[config.mk]
export PLATFORM = asap7
export DESIGN_NAME = uart_rx_ctrl
export DESIGN_NICKNAME = d
export VERILOG_FILES = /design/src/rtl/uart_rx_ctrl.sv
export SDC_FILE = /design/constraint.sdc
export NUM_CORES = 1
export LEC_CHECK = 0
export BUFFER_PORTS_ARGS = -buffer_cell BUFx2_ASAP7_75t_R
export CAP_MARGIN = 20
export CORE_MARGIN = 0.75
export CORE_UTILIZATION = 58
export CORNER = WC
export DETAILED_ROUTE_END_ITERATION = 16
export PLACE_DENSITY_LB_ADDON = 0.2
export REMOVE_ABC_BUFFERS = 1
export SYNTH_ARGS = -nofsm -noshare
export SYNTH_HDL_FRONTEND = slang
export SYNTH_SLANG_ARGS = --single-unit
[constraint.sdc]
# times in ps, capacitances in fF
create_clock -name clk -period 480 [get_ports clk]
set_input_delay 96 -clock clk [delete_from_list [all_inputs] [get_ports clk]]
set_output_delay 96 -clock clk [all_outputs]
set_load 5 [all_outputs]
[src/rtl/uart_rx_ctrl.sv]
// uart_rx_ctrl: 8N1 serial receive controller.
// Synchronises the raw rx line, times mid-bit sample points with a local
// bit-rate counter, and hands each good byte to the core over a valid/ack
// handshake with framing-error and overrun reporting.
//
// Handshake: rx_valid rises when a good frame completes and stays high until
// the consumer raises rx_ack while rx_valid=1; the flag (and overrun) clear on
// the following edge. rx_ack while rx_valid=0 has no effect. A good frame that
// completes while rx_valid=1 overwrites rx_data and sets overrun, unless
// rx_ack is high on that same edge, in which case the new byte is treated as
// a fresh delivery (rx_valid stays 1, overrun clears).
module uart_rx_ctrl #(
  parameter int DELAY_COUNTS = 16
) (
  input  logic       clk,
  input  logic       rst,
  input  logic       rx,
  input  logic       rx_ack,
  output logic [7:0] rx_data,
  output logic       rx_valid,
  output logic       framing_err,
  output logic       overrun,
  output logic       busy
);

  localparam int CW = $clog2(DELAY_COUNTS);
  localparam logic [CW-1:0] HALF = CW'((DELAY_COUNTS - 1) / 2);
  localparam logic [CW-1:0] LAST = CW'(DELAY_COUNTS - 1);

  typedef enum logic [1:0] {
    IDLE  = 2'd0,
    START = 2'd1,
    DATA  = 2'd2,
    STOP  = 2'd3
  } state_t;

  // state is kept as a named enum so checkers can bind to it directly
  state_t        state;
  state_t        state_nxt;

  logic          rx_m;
  logic          rx_s;
  logic [CW-1:0] cnt;
  logic [2:0]    bit_idx;
  logic [7:0]    shift;

  logic          end_half;
  logic          end_bit;
  logic          cnt_clr;
  logic          shift_en;
  logic          frame_good;
  logic          frame_bad;

  assign end_half = (cnt == HALF);
  assign end_bit  = (cnt == LAST);
  assign busy     = (state != IDLE);

  // two-flop synchroniser for the asynchronous line, idling high
  always_ff @(posedge clk or posedge rst) begin
    if (rst) begin
      rx_m <= 1'b1;
      rx_s <= 1'b1;
    end else begin
      rx_m <= rx;
      rx_s <= rx_m;
    end
  end

  // FSM state register
  always_ff @(posedge clk or posedge rst) begin
    if (rst) state <= IDLE;
    else     state <= state_nxt;
  end

  // FSM next-state logic
  always_comb begin
    state_nxt = state;
    case (state)
      IDLE:    if (!rx_s) state_nxt = START;
      START:   if (end_half) state_nxt = rx_s ? IDLE : DATA;
      DATA:    if (end_bit && (bit_idx == 3'd7)) state_nxt = STOP;
      STOP:    if (end_bit) state_nxt = IDLE;
      default: state_nxt = IDLE;
    endcase
  end

  // FSM control outputs for the datapath
  always_comb begin
    cnt_clr    = 1'b0;
    shift_en   = 1'b0;
    frame_good = 1'b0;
    frame_bad  = 1'b0;
    case (state)
      IDLE:  cnt_clr = 1'b1;
      START: cnt_clr = end_half && !rx_s;
      DATA:  shift_en = end_bit;
      STOP: begin
        frame_good = end_bit && rx_s;
        frame_bad  = end_bit && !rx_s;
      end
      default: cnt_clr = 1'b1;
    endcase
  end

  // bit-rate counter: wraps every DELAY_COUNTS cycles, restarted at frame and data start
  always_ff @(posedge clk or posedge rst) begin
    if (rst)          cnt <= '0;
    else if (cnt_clr) cnt <= '0;
    else if (end_bit) cnt <= '0;
    else              cnt <= cnt + 1'b1;
  end

  // bit index and LSB-first shift register
  always_ff @(posedge clk or posedge rst) begin
    if (rst) begin
      bit_idx <= '0;
      shift   <= '0;
    end else begin
      if (cnt_clr)       bit_idx <= '0;
      else if (shift_en) bit_idx <= bit_idx + 1'b1;
      if (shift_en) shift <= {rx_s, shift[7:1]};
    end
  end

  // delivery register, handshake flags and framing-error pulse
  always_ff @(posedge clk or posedge rst) begin
    if (rst) begin
      rx_data     <= '0;
      rx_valid    <= 1'b0;
      overrun     <= 1'b0;
      framing_err <= 1'b0;
    end else begin
      framing_err <= frame_bad;
      if (frame_good) begin
        rx_data  <= shift;
        rx_valid <= 1'b1;
        overrun  <= rx_valid && !rx_ack;
      end else if (rx_valid && rx_ack) begin
        rx_valid <= 1'b0;
        overrun  <= 1'b0;
      end
    end
  end

endmodule

==> out/results.txt, run 1 <==
status: complete, no violations
initial core utilization: 61.34%
Num CTS Buffers: 5
Slew headroom: 38.10%
Primary FF master, synth: DFFASRHQNx1
asr flop ratio synth: 100.0%
setup TNS: 0 ps
Avg WL per Cell: 1.429 um
share of cells above drive strength 1: 33.71%
sw frac: 39.89%
global-route wire length before repair: 532 um
die area: 55.35 um^2
post-synthesis simple-gate area fraction: 18.73%
crit end category: primary output
clk_skew: 6.499 ps
Netlist cell types: 24
register area share after synthesis: 55.56%
vias in the first global route: 1213
synthesized area: 20.47 um^2
final wirelength: 310 um
post-synthesis adder-cell area fraction: 0%
synth top area cells: DFFASRHQNx1, AOI21x1, AND2x2, INVx1, BUFx6f
number of diodes: 0
Worst VDD drop: 0.006387 V
PostCTS Resize Cnt: 0
Synth-to-Final Area Change: 17.59%
CTS tree: done
LEAKAGE: 238.5 nW
Worst EP arrival: 325 ps
yosys synthesis warning count: 1
largest family of logic cells by synthesized area: simple AND/OR/NAND/NOR gates
Max-Cap Viols: 0
Hold/Removal Path Class: input pin to flop
post-route antenna net violation count: 0
Clk Latency, worst-skew pair: 72 ps
Core Region: 33.37 um^2
DRC: 0
minimum clock period: 420.7 ps
Initial DRC Count: 27
DR vias: 1263
die height: 7.440 um
dominant cell type by area after synthesis: DFFASRHQNx1
Critical Path Max Stage Delay: 103 ps
GRT Util Overall: 7.484%
# clock sinks: 30
post-synthesis compound-gate area fraction: 14.96%
Most common cell on crit path: BUFx2
setup ws final: 59.29 ps
Bufs on Longest Clock Path: 2
pre-CTS setup slack: 72.87 ps
dpl hpwl: 233.4 um
RSZ-0062 raised after global routing: no
Worst-path clk slew: 40 ps
# H-tree levels: 2
XOR/XNOR Fraction of Synth Area: 3.134%
fmax: 2.377 GHz
Tot Pwr: 0.2171 mW
Final Max Tran Viols: 0
M2 wire length: 116 um
Critical-path top delay cell: DFFASRHQNx1
hold_ws: 20.55 ps
Comb pwr share: 41.3%
CP Class: flop to primary output
Final setup viols: 0
grt ovf: 0
routed wl M4: 24 um
top cell type's share of synthesized area: 55.56%
crit-path cells: BUFx2 -> NAND2x1 -> BUFx2
vias per cell: 5.820
crit start category: flop
Final Wtd Congestion: 0.4852
Post-Layout Cell Count: 217
Cell Int Power: 0.1302 mW
DR WL M3: 160 um
CTS hold repair buffers: 0
Switch Pwr: 0.08658 mW
part of the power in registers: 45.3%
Final Hold Vio Count: 0
post-CTS setup buffers: 0
actual slew at the worst max-slew pin: 198.1 ps
Final period util: 87.65%
# IOs: 16
Port Buffers: 15
Post-Syn Instances: 127
#FFs+latches synth: 30
drt first pass iters: 2
CP Data Required Time: 384 ps
NumNets Final: 179
clock power share: 13.4%
Post-synth top cells: DFFASRHQNx1, AND2x2, INVx1, AOI21x1
row cnt: 21
count leader, synth: DFFASRHQNx1
PwrDens: 9017 nW/um^2
CP max FO: 8
Syn Area/Cell: 0.1612 um^2
placed cells: 210
largest net degree at the start of global routing: 31
die width: 7.440 um
Root Driver: BUFx2
## power by group through the flow
| stage | registers [mW] | logic [mW] | clock network [mW] |
|---|---|---|---|
| global placement | 0.0989 | 0.0879 | 0 |
| global route | 0.0999 | 0.0941 | 0.0315 |
| detailed placement | 0.0998 | 0.0896 | 0 |
| CTS | 0.0983 | 0.0899 | 0.0295 |
| floorplan | 0.0990 | 0.0698 | 0 |
| finish | 0.0984 | 0.0896 | 0.0291 |
## per-layer routing
layer / up-vias / part of all wire (%) / GRT usage (%)
M6: 0 / 0 / 0
M1: 469 / - / -
M4: 13 / 7.7 / 2.572
M3: 67 / 52 / 14.30
M2: 714 / 37 / 16.99
M5: 0 / 2.3 / 3.233
M7: - / 0 / 0
## flip-flops by register name, summed over array words and instances, names as in the netlist
signal       flops
rx_s             1
rx_m             1
bit_idx          3
shift            8
framing_err      1
cnt              4
state            2
rx_valid         1
overrun          1
rx_data          8
## cells in the final DEF, fill, tap and decap left out, drive strengths merged, types with 4 or more instances in the layout
master     Yosys  final
OR3            4      4
INV           18     18
OA21           4      4
DFFASRHQN     30     30
TIEHI          1     30
AOI21         16     16
AND2          21     21
BUF            6     25
## worst max-delay path: cells and delay by family, from the launching register on
family,cells,cell delay [ps]
and+or+nand+nor,1,39
DFF,1,103
buffers and inverters,2,109
## stage by stage
step                      instance area (um^2)  util, %
after floorplan                          21.01        -
after global placement                   23.56    70.60
after detailed placement                 23.56    70.60
after CTS                                24.07    72.13
after global routing                     24.07    72.13
final                                    24.07    72.13
## area by class of cell
type	count	area (um^2)
Clock buffer	7	0.5103
Fill cell	183	9.302
Inverter	18	0.8019
Multi-Input combinational cell	72	7.538
Sequential cell	30	11.37
Tap cell	42	1.225
Tie cell	30	1.312
Timing Repair Buffer	18	1.312
## final timing paths
check                               from     endpoint  slack (ps)  depth (start not counted)
worst max-delay path            state[1]         busy          59                          3
worst max register to register    cnt[0]   rx_data[4]          65                          4
worst min-delay path                  rx         rx_m          21                          1
max in group asynchronous            rst         rx_m         315                          2
min in group asynchronous            rst  framing_err          64                          2
worst min register to register      rx_m         rx_s          63                          1
## logic make-up (layout without fill, tap and decap cells)
logic type | count (synthesis) | after routing
buffers and inverters | 24 | 43
and+or+nand+nor | 41 | 41
xor gates and xnor gates | 4 | 4
DFF | 30 | 30
other | 1 | 30
AOI/OAI and AO/OA | 27 | 27
Power figures use the tool's default switching activity.
==> run 2, diff against run 1 <==
CORE_UTILIZATION = 39   (was 58)
==> run 2 against run 1 <==
Net effect:
- fmax down 1.2%
- clock-buffer cell count did not move
- first-iteration DRC count decreased by 44%
- clock power rose by 47%
- combinational power is essentially flat
- via count shrank 2.5%
- total power rose by 6.2%
- routed wire length increased by 3.2%
- largest cell class unchanged
- largest power group unchanged
==> out/results.txt, run 2 (synthesized netlist as in run 1, its figures left out) <==
CP max FO: 8
vias per cell: 5.352
crit start category: flop
LEAKAGE: 248.0 nW
clock power share: 18.6%
Critical Path Max Stage Delay: 103 ps
PostCTS Resize Cnt: 0
GRT Util Overall: 5.760%
NumNets Final: 181
die height: 8.744 um
global-route wire length before repair: 563 um
status: complete, no violations
Worst VDD drop: 0.001437 V
Final period util: 88.71%
clk_skew: 7.312 ps
CTS tree: done
Final setup viols: 0
vias in the first global route: 1192
Synth-to-Final Area Change: 21.37%
Initial DRC Count: 15
number of diodes: 0
dpl hpwl: 230 um
# IOs: 16
DRC: 0
largest net degree at the start of global routing: 18
Worst setup startpoint: state[1]
post-CTS setup buffers: 0
Core Region: 50.80 um^2
Final Hold Vio Count: 0
CP Class: flop to primary output
Slew headroom: 62.36%
crit-path cells: BUFx2 -> NAND2x1 -> BUFx2
Max-Cap Viols: 0
Port Buffers: 15
Root Driver: BUFx2
post-route antenna net violation count: 0
fin util: 48.91%
initial core utilization: 40.30%
Avg WL per Cell: 1.391 um
Hold/Removal Path Class: input pin to flop
fmax: 2.349 GHz
biggest regs: rx_data: 8 flops, shift: 8 flops, cnt: 4 flops
die width: 8.744 um
Comb pwr share: 38.9%
CP Data Required Time: 384 ps
drt first pass iters: 3
Switch Pwr: 0.08820 mW
die area: 76.46 um^2
Most common cell on crit path: BUFx2
Worst-path clk slew: 46 ps
Worst EP arrival: 330 ps
actual slew at the worst max-slew pin: 120.5 ps
PwrDens: 9278 nW/um^2
row cnt: 26
Cell Int Power: 0.1421 mW
final wirelength: 320 um
Clk Latency, worst-skew pair: 75 ps
# clock sinks: 30
Final Wtd Congestion: 0.5127
crit end category: primary output
DR vias: 1231
sw frac: 38.26%
Post-Layout Cell Count: 230
grt ovf: 0
CTS hold repair buffers: 0
reg2reg start: cnt[0]
startpoint of the worst hold path: rx
Critical-path top delay cell: DFFASRHQNx1
# H-tree levels: 2
minimum clock period: 425.8 ps
part of the power in registers: 42.5%
Bufs on Longest Clock Path: 2
commonest non-fill, non-tap cells in the layout: DFFASRHQNx1, TIEHIx1, BUFx2
Num CTS Buffers: 5
share of cells above drive strength 1: 34.83%
RSZ-0062 raised after global routing: no
placed cells: 222
Final Max Tran Viols: 0
setup TNS: 0 ps
==> run 2: changes by cell type in the layout (fill, tap and decap cells not counted) <==
cell,delta
BUFx10,+2
INVx3,+1
==> run 2: area by class of cell <==
| cell class | instances | area (um^2) |
|---|---|---|
| inverters | 18 | 0.8019 |
| well taps | 52 | 1.516 |
| clock buffers | 7 | 0.7727 |
| flip-flops and latches | 30 | 11.37 |
| multi-input cells | 72 | 7.538 |
| repair buffers | 20 | 1.458 |
| fillers | 278 | 25.95 |
| tie cells | 30 | 1.312 |
| clock inverters | 1 | 0.07290 |
==> run 2: critical path: cells and delay by family (launching register included) <==
| kind | cells | cell delay (ps) |
|---|---|---|
| AND/OR/NAND/NOR | 1 | 41 |
| flip-flops | 1 | 103 |
| buffers and inverters | 2 | 110 |
==> run 2: metrics by stage <==
step | hold WS, ps | area, um^2 | total power [mW] | worst slack, ps
5_1_grt | 8.445 | 24.84 | 0.2406 | 38.07
3_5_place_dp | 69.23 | 24.00 | 0.1897 | 67.69
4_1_cts | 12.43 | 24.84 | 0.2324 | 54.51
6_report | 15.96 | 24.84 | 0.2305 | 54.20
3_3_place_gp | 68.24 | 24.00 | 0.1884 | 76.51
2_1_floorplan | 67.23 | 21.01 | 0.1688 | 80.88
==> run 2: power groups by stage <==
stage	Combinational (mW)	Sequential (mW)	Clock [mW]
after floorplan	0.0698	0.0990	0
after global placement	0.0893	0.0991	0
after detailed placement	0.0902	0.0996	0
after CTS	0.0903	0.0981	0.0439
after global routing	0.0945	0.100	0.0461
final	0.0897	0.0979	0.0428
==> run 2: final timing paths <==
path | slack [ps] | to | cells past startpoint
setup / recovery | 54 | busy | 3
hold / removal | 16 | rx_m | 1
setup reg to reg | 60 | rx_data[0] | 4
hold reg to reg | 61 | rx_s | 1
max in group asynchronous | 315 | shift[1] | 3
min in group asynchronous | 33 | framing_err | 2
==> run 2: metal layers <==
metal / GRT usage (%) / wire (um)
M2: 12.88 / 129
M3: 10.82 / 153
M4: 2.576 / 26
M5: 2.086 / 10
M6: 0 / 0
M7: 0 / 0
==> run 3, diff against run 2 <==
clock period = 500 ps   (was 480 ps; I/O delays follow)
==> run 3 against run 2 <==
Net effect:
- flip-flop and latch count did not move
- global-route usage fell by 0.17 points
- highest routed layer unchanged
- combinational power fell by 6.5%
==> out/results.txt, run 3 (synthesized netlist as in run 1, its figures left out) <==
status: complete, no violations
R2R Path End: rx_data[5]
die height: 8.744 um
die width: 8.744 um
PwrDens: 8876 nW/um^2
RSZ-0062 raised after global routing: no
Root Driver: BUFx2
Final setup viols: 0
instance count on the critical path: 3
Critical-path top delay cell: DFFASRHQNx1
setup TNS: 0 ps
Final Max Tran Viols: 0
PostCTS Resize Cnt: 0
Bufs on Longest Clock Path: 2
fmax: 2.344 GHz
crit end category: primary output
Worst-path clk slew: 44 ps
Initial DRC Count: 83
fin area: 24.52 um^2
setup ws final: 73.44 ps
Most common cell on crit path: BUFx2
initial core utilization: 40.30%
commonest non-fill, non-tap cells in the layout: DFFASRHQNx1, TIEHIx1, BUFx2
post-route antenna net violation count: 0
Max-Cap Viols: 0
# H-tree levels: 2
Hold/Removal Path Class: input pin to flop
Synth-to-Final Area Change: 19.80%
dpl hpwl: 221.7 um
Worst EP arrival: 327 ps
hold_ws: 22.29 ps
CP Class: flop to primary output
CP top delay family: buffers and inverters
Port Buffers: 15
final wirelength: 305 um
share of cells above drive strength 1: 33.33%
DRC: 0
startpoint of the worst hold path: rx
CTS hold repair buffers: 0
DR vias: 1223
die area: 76.46 um^2
Final period util: 85.31%
Num CTS Buffers: 5
Slew headroom: 37.24%
Core Region: 50.80 um^2
hold path cells: 1
NumNets Final: 177
crit-path cells: BUFx2 -> NAND2x1 -> BUFx2
grt ovf: 0
largest net degree at the start of global routing: 31
# clock sinks: 30
drt first pass iters: 2
Clk Latency, worst-skew pair: 74 ps
clk_skew: 7.250 ps
Post-Place Cell Area: 23.71 um^2
R2R setup slack: 78 ps
number of diodes: 0
fin util: 48.28%
post-CTS setup buffers: 0
Fillers: 261
CP bufs+invs: 2
# IOs: 16
reg2reg start: cnt[0]
Avg WL per Cell: 1.350 um
GRT Util Overall: 5.586%
Worst Hold Path EP: rx_m
actual slew at the worst max-slew pin: 200.8 ps
row cnt: 26
biggest regs: rx_data: 8 flops, shift: 8 flops, cnt: 4 flops
minimum clock period: 426.6 ps
vias per cell: 5.412
crit start category: flop
CTS tree: done
Worst VDD drop: 0.001456 V
pre-CTS setup slack: 84.78 ps
vias in the first global route: 1223
Reg2Reg Depth: 4
CP Data Required Time: 400 ps
LEAKAGE: 241.9 nW
Final Hold Vio Count: 0
CP max FO: 8
Final Wtd Congestion: 0.5260
global-route wire length before repair: 543 um
Critical Path Max Stage Delay: 102 ps
==> run 3: worst max path at each step <==
stage              from  slack (ps)    endpoint
2_1_floorplan  state[1]         101  bit_idx[2]
3_3_place_gp     cnt[0]          88  rx_data[4]
3_5_place_dp     cnt[0]          85  rx_data[4]
4_1_cts        state[1]          71        busy
5_1_grt        state[1]          57        busy
6_report       state[1]          73        busy
==> run 3: area by class of cell <==
type | instances | area (um^2) | share of cell area (%)
repair buffers | 16 | 1.166 | 4.756
inverters | 18 | 0.8019 | 3.270
well taps | 52 | 1.516 | 6.183
flip-flops and latches | 30 | 11.37 | 46.37
clock buffers | 8 | 0.8165 | 3.329
tie cells | 30 | 1.312 | 5.351
multi-input cells | 72 | 7.538 | 30.74
==> run 3: routing by layer <==
layer	share of wire (%)	GRT usage (%)	routed length (um)
M7	0	0	0
M6	0	0	0
M5	3.0	2.368	9
M4	6.9	2.576	21
M3	49	10.73	150
M2	40	11.82	123
==> run 3: where the power goes <==
part	internal (mW)	switching, mW
logic	0.0388	0.0449
registers	0.0746	0.0197
clock network	0.0212	0.0182
==> run 3: through the flow <==
step | instances | power [mW]
3_5_place_dp | 218 | 0.1800
5_1_grt | 226 | 0.2267
4_1_cts | 226 | 0.2191
6_report | 226 | 0.2177
3_3_place_gp | 218 | 0.1789
2_1_floorplan | 150 | 0.1620
